--- src/rtl/sync_fifo_flags_pkg.sv ---
// sync_fifo_flags_pkg: sizing helpers shared by the flagged single-clock FIFO
package sync_fifo_flags_pkg;
   function automatic int cnt_bits(input int depth);
      return $clog2(depth + 1);
   endfunction
   function automatic int ptr_bits(input int depth);
      return $clog2(depth);
   endfunction
endpackage

--- src/rtl/sync_fifo_flags_ram.sv ---
// sync_fifo_flags_ram: simple dual-port storage array, registered or combinational read
module sync_fifo_flags_ram #(
   parameter int DEPTH  = 10,
   parameter int WIDTH  = 4,
   parameter int AW     = 4,
   parameter int REG_RD = 1
) (
   input  logic             clk,
   input  logic             rst,
   input  logic             we,
   input  logic [AW-1:0]    waddr,
   input  logic [WIDTH-1:0] wdata,
   input  logic             re,
   input  logic [AW-1:0]    raddr,
   output logic [WIDTH-1:0] rdata
);
   logic [WIDTH-1:0] mem [DEPTH];
   always_ff @(posedge clk)
      if (we) mem[waddr] <= wdata;
   if (REG_RD != 0) begin : g_reg
      always_ff @(posedge clk or posedge rst)
         if (rst) rdata <= '0;
         else if (re) rdata <= mem[raddr];
   end else begin : g_comb
      logic unused_rd;
      assign unused_rd = rst ^ re;
      assign rdata = mem[raddr];
   end
endmodule

--- src/rtl/sync_fifo_flags.sv ---
// sync_fifo_flags: single-clock FIFO with fill count, almost flags and optional FWFT read
// Define SYNC_FIFO_ERR_EN to add sticky overflow/underflow flags with err_clr.
module sync_fifo_flags
   import sync_fifo_flags_pkg::*;
#(
   parameter int DEPTH     = 10,
   parameter int WIDTH     = 4,
   parameter int AFULL_TH  = 8,
   parameter int AEMPTY_TH = 2,
   parameter int FWFT      = 0,
   localparam int CNT_W    = cnt_bits(DEPTH),
   localparam int PTR_W    = ptr_bits(DEPTH)
) (
   input  logic             clk,
   input  logic             asrst,
   input  logic             wren,
   input  logic [WIDTH-1:0] wrdata,
   output logic             full,
   output logic             almost_full,
   input  logic             rden,
   output logic [WIDTH-1:0] rddata,
   output logic             rdvalid,
   output logic             empty,
   output logic             almost_empty,
`ifdef SYNC_FIFO_ERR_EN
   input  logic             err_clr,
   output logic             err_ovf,
   output logic             err_unf,
`endif
   output logic [CNT_W-1:0] count
);
   if (DEPTH < 2 || AFULL_TH < 1 || AFULL_TH > DEPTH || AEMPTY_TH < 0 || AEMPTY_TH >= DEPTH) begin : g_bad
      $error("sync_fifo_flags: illegal DEPTH/threshold parameters");
   end
   logic             rd_acc, wr_acc;
   logic [PTR_W-1:0] wr_ptr, rd_ptr;
   logic [CNT_W-1:0] count_nxt;
   logic [WIDTH-1:0] ram_q;
   // A full FIFO still takes a write when a read frees a slot on the same edge.
   assign rd_acc    = rden & ~empty;
   assign wr_acc    = wren & (~full | rd_acc);
   assign count_nxt = count + CNT_W'(wr_acc) - CNT_W'(rd_acc);
   function automatic logic [PTR_W-1:0] inc(input logic [PTR_W-1:0] p);
      return (p == PTR_W'(DEPTH - 1)) ? '0 : p + 1'b1;
   endfunction
   always_ff @(posedge clk or posedge asrst)
      if (asrst) begin
         wr_ptr       <= '0;
         rd_ptr       <= '0;
         count        <= '0;
         empty        <= 1'b1;
         almost_empty <= 1'b1;
         full         <= 1'b0;
         almost_full  <= 1'b0;
      end else begin
         if (wr_acc) wr_ptr <= inc(wr_ptr);
         if (rd_acc) rd_ptr <= inc(rd_ptr);
         count        <= count_nxt;
         empty        <= count_nxt == '0;
         full         <= count_nxt == CNT_W'(DEPTH);
         almost_full  <= count_nxt >= CNT_W'(AFULL_TH);
         almost_empty <= count_nxt <= CNT_W'(AEMPTY_TH);
      end
   sync_fifo_flags_ram #(
      .DEPTH(DEPTH), .WIDTH(WIDTH), .AW(PTR_W), .REG_RD(FWFT == 0 ? 1 : 0)
   ) u_ram (
      .clk(clk), .rst(asrst),
      .we(wr_acc), .waddr(wr_ptr), .wdata(wrdata),
      .re(rd_acc), .raddr(rd_ptr), .rdata(ram_q)
   );
   if (FWFT != 0) begin : g_fwft
      assign rddata  = empty ? '0 : ram_q;
      assign rdvalid = ~empty;
   end else begin : g_std
      assign rddata = ram_q;
      always_ff @(posedge clk or posedge asrst)
         if (asrst) rdvalid <= 1'b0;
         else rdvalid <= rd_acc;
   end
`ifdef SYNC_FIFO_ERR_EN
   // Set beats clear when both happen in the same cycle.
   always_ff @(posedge clk or posedge asrst)
      if (asrst) begin
         err_ovf <= 1'b0;
         err_unf <= 1'b0;
      end else begin
         err_ovf <= (wren & ~wr_acc) | (err_ovf & ~err_clr);
         err_unf <= (rden & empty) | (err_unf & ~err_clr);
      end
`endif
endmodule

--- config.mk ---
export PLATFORM = ihp-sg13g2
export DESIGN_NAME = sync_fifo_flags
export DESIGN_NICKNAME = d
export VERILOG_FILES = /design/src/rtl/sync_fifo_flags_pkg.sv /design/src/rtl/sync_fifo_flags_ram.sv /design/src/rtl/sync_fifo_flags.sv
export SDC_FILE = /design/constraint.sdc
export NUM_CORES = 1
export LEC_CHECK = 0
export BUFFER_PORTS_ARGS = -buffer_cell sg13g2_buf_2
export CAP_MARGIN = 20
export CELL_PAD_IN_SITES_DETAIL_PLACEMENT = 0
export CELL_PAD_IN_SITES_GLOBAL_PLACEMENT = 1
export CORE_AREA = 20 20 131 134
export DETAILED_ROUTE_END_ITERATION = 12
export DIE_AREA = 0 0 151 154
export PLACE_DENSITY = 0.81
export SLEW_MARGIN = 20
export SYNTH_ARGS = -nofsm -noshare
export SYNTH_HDL_FRONTEND = slang
export SYNTH_HIERARCHICAL = 1
export SYNTH_SLANG_ARGS = --single-unit
--- constraint.sdc ---
create_clock -name clk -period 1.78 [get_ports clk]
set_clock_uncertainty 0.2 [all_clocks]
set_input_delay 0.089 -clock clk [delete_from_list [all_inputs] [get_ports clk]]
set_output_delay 0.089 -clock clk [all_outputs]
set_load 0.01 [all_outputs]
# Yosys cells after proc, flatten, opt, wreduce, memory -nomap -nowiden
# Memory sizes are Yosys's and may differ from the RTL's. A register that Yosys moved wholly into a read port is not among the register bits.
# Index checks and enable logic that the tools add are counted.
# classes
n_addsub	4
order_cmp	2
eq_ne	3
muxes	4
n_bitwise	5
reduce_logical	1
# op_table
cell	count
4-bit equality test, second input constant	3
4-bit by 1-bit adder with 4-bit output, second input constant	2
4-bit two-way mux	2
4-bit by 1-bit adder with 4-bit output	1
4-bit greater-or-equal comparator, second input constant	1
4-bit by 2-bit <= comparator with 1-bit output, second input constant	1
4-bit logical NOT	1
4-bit by 1-bit subtractor with 4-bit output	1
1-bit bitwise AND	2
1-bit two-way mux	2
1-bit NOT	2
1-bit bitwise OR	1
# word_totals
ff_bits	17
ram_bits	40
in_bits	8
output_inout_bits	13
wordCells	28
memories	1
# mem_list
memory	words	word_bits	read_ports	rd_clocked_by_memory_dff	wr	line	text
u_ram.mem	10	4	1	1	1	sync_fifo_flags_ram.sv:17	logic [WIDTH-1:0] mem [DEPTH];

# Logic depth before layout (Yosys ltp)
# Gate-level depths: netlist of the first run.
# logic_depth
depth_word	7
mapped_depth	6

# By module
# The synthesis of the first run kept the hierarchy.
# by_module_without_submodules
mod	instances	cells_each	area_per_inst_um2
sync_fifo_flags_ram	1	162	3975.4
sync_fifo_flags	1	81	1426.0

# Worst setup path before layout of the first run
# OpenSTA, ideal clock, no wires.
# synth_path
path_type	flip-flop to flip-flop
start	register empty
end	memory u_ram.mem[1][0]
setup_ns	0.122
arrival_time_ns	1.068
required_ns	1.458
setup_slack_ns	0.390
stages_incl_launch_ff	7
synth_period_minus_slack_ns	1.390
cell_sequence	dfrbpq_1 -> nand2_2 -> a21oi_1 -> nor2b_2 -> nand2_2 -> nor3_2 -> mux2_1
# synth_between
elab_chain_len	6
# synth_lines
item	line	text
start: declaration	sync_fifo_flags.sv:23	output logic empty,
start signal: assignment	sync_fifo_flags.sv:51	empty <= 1'b1;
start signal: assignment	sync_fifo_flags.sv:59	empty <= count_nxt == '0;
1-bit NOT	sync_fifo_flags.sv:40	assign rd_acc = rden & ~empty;
1-bit bitwise AND	sync_fifo_flags.sv:40	
1-bit bitwise OR	sync_fifo_flags.sv:41	assign wr_acc = wren & (~full | rd_acc);
1-bit bitwise AND	sync_fifo_flags.sv:41	
via wr_acc	sync_fifo_flags.sv:35	logic rd_acc, wr_acc;
1-bit two-way mux	sync_fifo_flags_ram.sv:19	if (we) mem[waddr] <= wdata;
1-bit two-way mux (not written as such)	sync_fifo_flags_ram.sv:19	
end: declaration	sync_fifo_flags_ram.sv:17	
# The timed path passes the listed nets, and every way through them passes these cells.

# Worst setup path in the final report of the first run
# layout_path
start	register empty
end	memory u_ram.mem[1][3]
# Same word-level chain as after synthesis.

==> impl_metrics.json, run 1 <==
{
  "drtIter0Drc": 84,
  "start_kind": "register",
  "grt_pass1_wl_mm": 13.59,
  "critPathCaptureType": "register",
  "holdBufCountCts": 8,
  "root_buffer": "buf_4",
  "drc": 0,
  "wirelength_mm": 8.157,
  "setup.worst_path.start": "empty",
  "yosysTopAreaCellShare": 0.5442,
  "area_growth_pct": 17.74,
  "h-tree-depth": 4,
  "clkPwrFrac": 0.192,
  "start_util": 0.4463,
  "grt_use_total": 0.05334,
  "violations": "max-fanout violations",
  "r2r_cells": 6,
  "design.die.area_um2": 23250,
  "crit_type": "reg2reg",
  "swShare": 0.2336,
  "ant_nets": 0,
  "p_leak_uw": 0.3998,
  "synth_area_um2": 5401,
  "placed_area_um2": 5815,
  "yosysWarnings": 4,
  "hold_viol_final": 0,
  "synth_top_cell_by_area": "dfrbpq_1",
  "coreArea_um2": 12100,
  "route.metal3.wl_mm": 3.591,
  "critPathArrivalTime_ns": 1.51,
  "cts_buffers": 17,
  "diodes": 0,
  "required_ns": 1.79,
  "avgSynthCellArea_um2": 22.23,
  "r2r-end": "u_ram/mem[1][3]",
  "rsz0062_at_grt": "false",
  "gp_congestion": 0.4594,
  "setup_tns_ns": 0,
  "wl_metal2_mm": 4.471,
  "fanout_violations": 1,
  "reg2reg_from": "empty",
  "grt_overflow": 0,
  "fin_nets": 345,
  "powerDensity_nw_per_um2": 877.2,
  "r2r_slack_ns": 0.28,
  "endpoint": "u_ram/mem[1][3]",
  "post-cts-setup-buffer-count": 0,
  "post-dp-hpwl_mm": 6.119,
  "fmax_mhz": 667.3,
  "grt_pass1_vias": 2184,
  "synth_cells": 243,
  "io_buffers": 20,
  "combinationalPowerShare": 0.264,
  "ys_seq_elements": 60,
  "drt_pass1_iterations": 4,
  "wl_metal4_um": 95,
  "max-clock-path-buffers": 2,
  "period_minus_slack_ns": 1.499,
  "via_count": 1970,
  "p_int_uw": 4275,
  "period_share": 0.8419,
  "die_height_um": 154,
  "rows": 29,
  "whs_path_depth": 2,
  "cts_sinks": 60,
  "fin_area_um2": 6359,
  "num_tap_cells": 0,
  "clkSlewWorstSetupHoldPaths_ns": 0.03,
  "vias_per_cell": 5.811,
  "slew_headroom": 0.8688,
  "grt_max_degree": 17,
  "peakVddDrop_uv": 8522,
  "drt-wirelength-per-cell_um": 24.06,
  "cp_max_fo": 7,
  "cts_tree": "done",
  "synth_area_leaders": "dfrbpq_1 (54%), mux2_1 (15%), mux4_1 (2.8%)",
  "cts_resized": 0,
  "yosysSeqAreaShare": 0.5442,
  "setup_viol": 0,
  "drive_gt1_frac": 0.1976,
  "die_w_um": 151,
  "tightest_slew_ns": 0.3289,
  "drv_cap": 0,
  "hp-class": "reg2reg",
  "p_seq_frac": 0.544,
  "io_pins": 21,
  "clock_latency_ns": 0.33,
  "antenna_found_initial": 0,
  "synth_ff_type": "dfrbpq_1",
  "synthDistinctLibCells": 33,
  "status": "finished with violations",
  "p_sw_uw": 1303,
  "final_max_slew_viol_count": 0
}
-- layout by cell type (no fill, tap or decap), types with 2 or more instances in the layout --
cell	n
o21ai_1	4
xor2_1	3
nor2_2	5
mux4_1	4
nor2b_1	13
nand2_2	2
nand2_1	9
nor3_2	6
buf_2	20
buf_1	18
inv_1	12
nand2b_1	3
mux2_2	4
xnor2_1	5
mux2_1	46
nor2_1	8
dlygate4sd3_1	8
nand3_1	6
a221oi_1	4
buf_8	16
and2_1	3
a21oi_1	16
a22oi_1	3
dfrbpq_1	60
nor2b_2	9
nor3_1	3
tiehi	40
nand2b_2	2
-- per-layer routing --
metal / share of wire / vias to the layer above / global-route usage
Metal1: - / 1052 / -
Metal2: 0.55 / 895 / 0.1354
Metal3: 0.44 / 23 / 0.08284
Metal4: 0.012 / 0 / 0.0001946
Metal5: 0 / - / 0
-- cell usage after synthesis, types with 4 or more instances --
cell type and number:
nor2_1 8, o21ai_1 4, buf_1 6, dfrbpq_1 60, nand3_1 6, nand2_1 9, nor2b_1 13, mux4_1 4
nor2b_2 9, nor3_2 6, inv_1 8, nor2_2 5, mux2_2 4, xnor2_1 5, a221oi_1 4, mux2_1 46
a21oi_1 16
-- power by group through the flow --
stage | registers, uW | clock network, uW | logic (uW)
finish | 3040 | 1070 | 1470
global route | 3100 | 1150 | 1620
CTS | 3040 | 1090 | 1490
detailed placement | 3060 | 0 | 1470
global placement | 3050 | 0 | 1430
floorplan | 2990 | 0 | 1250
-- cell type report --
| class | count | area [um^2] |
|---|---|---|
| tie | 40 | 290.3 |
| fill | 657 | 5743 |
| sequential | 60 | 2939 |
| multi-input combinational | 163 | 2219 |
| inverter | 9 | 54.43 |
| clock buffer | 17 | 391.9 |
| clock inverter | 4 | 21.77 |
| timing repair buffer | 46 | 442.7 |
-- flip-flops by register name (all words and copies together) (netlist names) --
signal / cells
count: 3
empty: 1
rdvalid: 1
u_ram/rdata: 4
u_ram/mem: 40
wr_ptr: 4
rd_ptr: 4
almost_full: 1
full: 1
almost_empty: 1
-- metrics by stage --
| stage | power (uW) | util | setup WS, ns | hold slack [ns] | std cells |
|---|---|---|---|---|---|
| 3_3_place_gp | 4476 | 0.4805 | 0.2783 | 0.09548 | 310 |
| 6_report | 5578 | 0.5255 | 0.2814 | 0.1066 | 339 |
| 5_1_grt | 5870 | 0.5255 | 0.1865 | 0.1154 | 339 |
| 3_5_place_dp | 4526 | 0.4805 | 0.2579 | 0.09414 | 310 |
| 4_1_cts | 5627 | 0.5255 | 0.2812 | 0.1071 | 339 |
| 2_1_floorplan | 4232 | - | 0.3901 | 0.05284 | 282 |
-- worst min-delay path by stage --
stage                   startpoint               to  slack [ns]
global placement         wrdata[1]  u_ram/mem[7][1]         0.1
global route             wrdata[1]  u_ram/mem[7][1]        0.12
detailed placement  u_ram/rdata[0]   u_ram/rdata[0]        0.09
CTS                 u_ram/rdata[0]   u_ram/rdata[0]        0.11
finish              u_ram/rdata[0]   u_ram/rdata[0]        0.11
floorplan                     rden        rd_ptr[0]        0.05
-- cell families after synthesis --
family / synth area share
AOI/OAI and AO/OA: 0.05272
xor gates and xnor gates: 0.02150
buffers and inverters: 0.04367
DFF: 0.5442
muxes: 0.1975
other: 0.001344
and+or+nand+nor: 0.1391
-- worst max-delay path, stage by stage, from the launching register on --
cell and delay, ns:
dfrbpq_1 0.20, nand2_2 0.14, a21oi_1 0.17, nor2b_2 0.17, nand2_2 0.10, nor3_2 0.20
mux2_1 0.21
(Power assumes the default switching activity.)
==> run 2, diff against run 1 <==
Settings changed: PLACE_DENSITY 0.81 to 0.84.
Clock period 1.78 ns to 1.3 ns, I/O delays scaled along.
==> impl_metrics.json, run 2 (synthesis results as in run 1) <==
{
  "status": "finished with violations",
  "violations": "max-fanout violations",
  "required_ns": 1.31,
  "grt_pass1_wl_mm": 13.99,
  "hold_slack_ns": 0.1081,
  "final_util": 0.5469,
  "coreArea_um2": 12100,
  "crit_type": "reg2reg",
  "critPathCaptureType": "register",
  "critPathArrivalTime_ns": 1.27,
  "die_height_um": 154,
  "io_pins": 21,
  "whs_path_depth": 2,
  "antenna_found_initial": 0,
  "ant_nets": 0,
  "global_route.usage.metal2": 0.1376,
  "register_area_um2": 2943,
  "cts_buffers": 17,
  "tightest_slew_ns": 0.2599,
  "grt_pass1_vias": 2273,
  "drt_pass1_iterations": 4,
  "drc": 0,
  "period_share": 0.9644,
  "final_max_slew_viol_count": 0,
  "area_growth_pct": 22.54,
  "diodes": 0,
  "start_util": 0.4463,
  "drv_cap": 0,
  "grt_use_total": 0.05486,
  "hold_path_startpoint": "u_ram/rdata[2]",
  "final_common_cell": "dfrbpq_1",
  "cp_max_fo": 4,
  "rows": 29,
  "root_buffer": "buf_4",
  "vias_per_cell": 5.564,
  "clkSlewWorstSetupHoldPaths_ns": 0.03,
  "drive_gt1_frac": 0.2346,
  "h-tree-depth": 4,
  "hold_viol_final": 0,
  "drt-wirelength-per-cell_um": 23.37,
  "io_buffers": 20,
  "cts_tree": "done",
  "grt_overflow": 0,
  "slew_headroom": 0.8963,
  "period_minus_slack_ns": 1.254,
  "num_tap_cells": 0,
  "wirelength_mm": 8.368,
  "worst_hold_path.endpoint": "u_ram/rdata[2]",
  "r2r-end": "u_ram/mem[8][2]",
  "p_leak_uw": 0.3848,
  "clock_latency_ns": 0.33,
  "fmax_mhz": 797.6,
  "top_register": "u_ram/mem",
  "start_kind": "register",
  "r2r_slack_ns": 0.05,
  "design.die.area_um2": 23250,
  "peakVddDrop_uv": 14200,
  "layout_common_cells": "dfrbpq_1 (58), mux2_1 (46), tiehi (40), buf_2 (28), buf_1 (23)",
  "max-clock-path-buffers": 2,
  "busiest_layer": "Metal2",
  "fanout_violations": 1,
  "fill_cells": 653,
  "cts_sinks": 60,
  "post-dp-hpwl_mm": 6.282,
  "gp_congestion": 0.4531,
  "multi_input_area_um2": 2224,
  "hp-class": "reg2reg",
  "grt_max_degree": 17,
  "rsz0062_at_grt": "true",
  "largest_reg_flops": 40,
  "use_metal4": 0,
  "via_count": 1992,
  "die_w_um": 151,
  "drtIter0Drc": 50,
  "setup_viol": 0,
  "r2r_cells": 7,
  "use_metal3": 0.08672,
  "fin_nets": 364,
  "reg2reg_from": "empty",
  "powerDensity_nw_per_um2": 1180
}
-- run 2: metal layers --
layer,share of wire,wire (um)
Metal5,0,0
Metal4,0.017,140
Metal3,0.44,3660
Metal2,0.55,4568
-- run 2: timing repair --
item	CTS	global route
cloned	0	0
pin swaps	1	4
endpoints found under the setup margin	4	22
resized for setup	2	4
hold buffers	8	0
hold endpoints to repair	59	0
setup buffers	1	2
-- run 2: layout make-up --
type,instances,share of cell area
timing repair buffer,65,0.1047
tie,40,0.04386
clock buffer,17,0.05921
sequential,60,0.4446
clock inverter,4,0.003289
multi-input combinational,163,0.3361
inverter,9,0.008224
-- run 2: stage by stage --
step                      instances  worst slack (ns)  cell area, um^2  power, uW  TNS [ns]
after floorplan                 282          -0.03061             5692       5799   -0.1224
after global placement          326          0.003625             6015       6250         0
after detailed placement        326         -0.006464             6015       6314  -0.01399
after CTS                       356           0.02070             6590       7842         0
after global routing            358          -0.02061             6619       8233   -0.1107
final                           358           0.04622             6619       7811         0
-- run 2: how the worst max path moves through the flow --
stage                     startpoint               to  slack [ns]
after floorplan                empty  u_ram/mem[1][0]       -0.03
after global placement         empty  u_ram/mem[1][3]       0.004
after detailed placement       empty  u_ram/mem[1][2]      -0.006
after CTS                  rd_ptr[2]   u_ram/rdata[0]        0.02
after global routing           empty  u_ram/mem[8][0]       -0.02
final                          empty  u_ram/mem[8][2]        0.05
-- run 2: critical path, cell delays in order (launching register included) --
cell,delay [ns]
dfrbpq_2,0.19
nand2_2,0.05
a21oi_2,0.07
nor2b_2,0.14
nand2b_2,0.08
buf_2,0.09
nor2_2,0.13
mux2_1,0.19
-- run 2: report_power, final --
group	switching [uW]	internal [uW]
clock network	531	934
logic	882	1340
registers	410	3720
==> run 3, diff against run 2 <==
Settings changed: CORE_AREA 20 20 131 134 to 20 20 144 147, DIE_AREA 0 0 151 154 to 0 0 164 167, PLACE_DENSITY 0.84 to 0.7.
==> impl_metrics.json, run 3 (synthesis results as in run 1) <==
{
  "p_int_uw": 6113,
  "hold_path_startpoint": "u_ram/rdata[1]",
  "final_common_cell": "dfrbpq_1",
  "antenna_found_initial": 0,
  "clkPwrFrac": 0.202,
  "grt_overflow": 0,
  "period_share": 0.9788,
  "violations": "max-fanout violations",
  "rsz0062_at_grt": "true",
  "cts_sinks": 60,
  "largest_reg_flops": 40,
  "drc": 0,
  "swShare": 0.2328,
  "wirelength_mm": 8.276,
  "clock_latency_ns": 0.33,
  "cp_max_fo": 4,
  "die_w_um": 164,
  "setup.worst_path.start": "empty",
  "io_pins": 21,
  "diodes": 0,
  "combinationalPowerShare": 0.283,
  "slew_headroom": 0.8973,
  "final_util": 0.4496,
  "post-dp-hpwl_mm": 6.094,
  "p_seq_frac": 0.515,
  "gp_congestion": 0.4593,
  "hold_viol_final": 0,
  "setup_viol": 0,
  "critPathCaptureType": "register",
  "drt-wirelength-per-cell_um": 22.43,
  "die_height_um": 167,
  "drive_gt1_frac": 0.2222,
  "grt_pass1_vias": 2160,
  "num_tap_cells": 0,
  "drv_cap": 0,
  "design.die.area_um2": 27390,
  "final_max_slew_viol_count": 0,
  "required_ns": 1.31,
  "grt_max_degree": 17,
  "fmax_mhz": 785.9,
  "root_buffer": "buf_4",
  "fill_cells": 870,
  "grt_pass1_wl_mm": 13.45,
  "period_minus_slack_ns": 1.272,
  "via_count": 1993,
  "clkSlewWorstSetupHoldPaths_ns": 0.03,
  "cts_tree": "done",
  "fin_nets": 364,
  "io_buffers": 20,
  "vias_per_cell": 5.401,
  "instances_no_fill": 369,
  "ant_nets": 0,
  "crit_type": "reg2reg",
  "rows": 32,
  "drt_pass1_iterations": 4,
  "setup_tns_ns": 0,
  "tightest_slew_ns": 0.2576,
  "status": "finished with violations",
  "fanout_violations": 1,
  "grt_use_total": 0.04481,
  "drtIter0Drc": 53,
  "reg2reg_from": "empty",
  "critPathArrivalTime_ns": 1.28,
  "powerDensity_nw_per_um2": 1183,
  "cts_buffers": 17,
  "layout_common_cells": "dfrbpq_1 (59), mux2_1 (46), tiehi (40), buf_1 (35), buf_8 (24)",
  "start_util": 0.3606,
  "hp-class": "reg2reg",
  "area_growth_pct": 24.69,
  "preCtsSetupSlack_ns": -0.007747,
  "peakVddDrop_uv": 20990,
  "start_kind": "register",
  "p_sw_uw": 1856,
  "p_leak_uw": 0.5626,
  "max-clock-path-buffers": 2,
  "h-tree-depth": 4,
  "coreArea_um2": 14980,
  "dp.cells": 326,
  "final.setup.worst_slack_ns": 0.02750,
  "top_register": "u_ram/mem"
}
## run 3: final timing paths
check,end,slack (ns),cells past startpoint
worst max-delay path,u_ram/mem[0][2],0.03,8
worst min-delay path,u_ram/rdata[1],0.10,2
worst max register to register,u_ram/mem[0][2],0.03,8
worst min register to register,u_ram/rdata[1],0.10,2
max in group asynchronous,full,0.47,4
min in group asynchronous,rd_ptr[2],0.15,3
## run 3: worst max-delay path, stage by stage, from the launching register on
cell	delay, ns
dfrbpq_2	0.19
nand2_2	0.06
a21oi_2	0.07
nor2b_2	0.14
nand2b_2	0.07
buf_1	0.08
nor3_2	0.09
buf_8	0.11
mux2_1	0.15
## run 3: power by group through the flow
stage | Clock, uW | Sequential [uW] | Combinational, uW
after floorplan | 0 | 4090 | 1710
after global placement | 0 | 4120 | 2220
after detailed placement | 0 | 4140 | 2230
after CTS | 1640 | 4120 | 2270
after global routing | 1720 | 4190 | 2470
final | 1610 | 4110 | 2260
## run 3: repair_timing
action / CTS / global route
endpoints found under the setup margin: 4 / 18
cloned: 0 / 0
endpoints found under the hold margin: 63 / 0
setup buffers: 1 / 2
resized for setup: 0 / 1
pin swaps: 1 / 4
hold buffers: 8 / 0
## run 3: area by class of cell
| class | count | area (um^2) | share of cell area |
|---|---|---|---|
| Sequential cell | 60 | 2941 | 0.4367 |
| Timing Repair Buffer | 65 | 731.2 | 0.1086 |
| Tie cell | 40 | 290.3 | 0.04310 |
| Clock inverter | 4 | 21.77 | 0.003233 |
| Multi-Input combinational cell | 163 | 2224 | 0.3303 |
| Clock buffer | 28 | 471.7 | 0.07004 |
| Inverter | 9 | 54.43 | 0.008082 |
## run 3: stage by stage
stage	hold WS, ns	instance area [um^2]	total power [uW]
6_report	0.1048	6735	7969
3_3_place_gp	0.07099	6071	6339
3_5_place_dp	0.07996	6071	6370
2_1_floorplan	0.02774	5692	5799
5_1_grt	0.1029	6735	8389
4_1_cts	0.1036	6719	8035
## run 3: metal layers
| layer | track usage | wire length [um] |
|---|---|---|
| Metal5 | 0 | 0 |
| Metal4 | 0 | 40 |
| Metal3 | 0.07506 | 3921 |
| Metal2 | 0.1072 | 4314 |
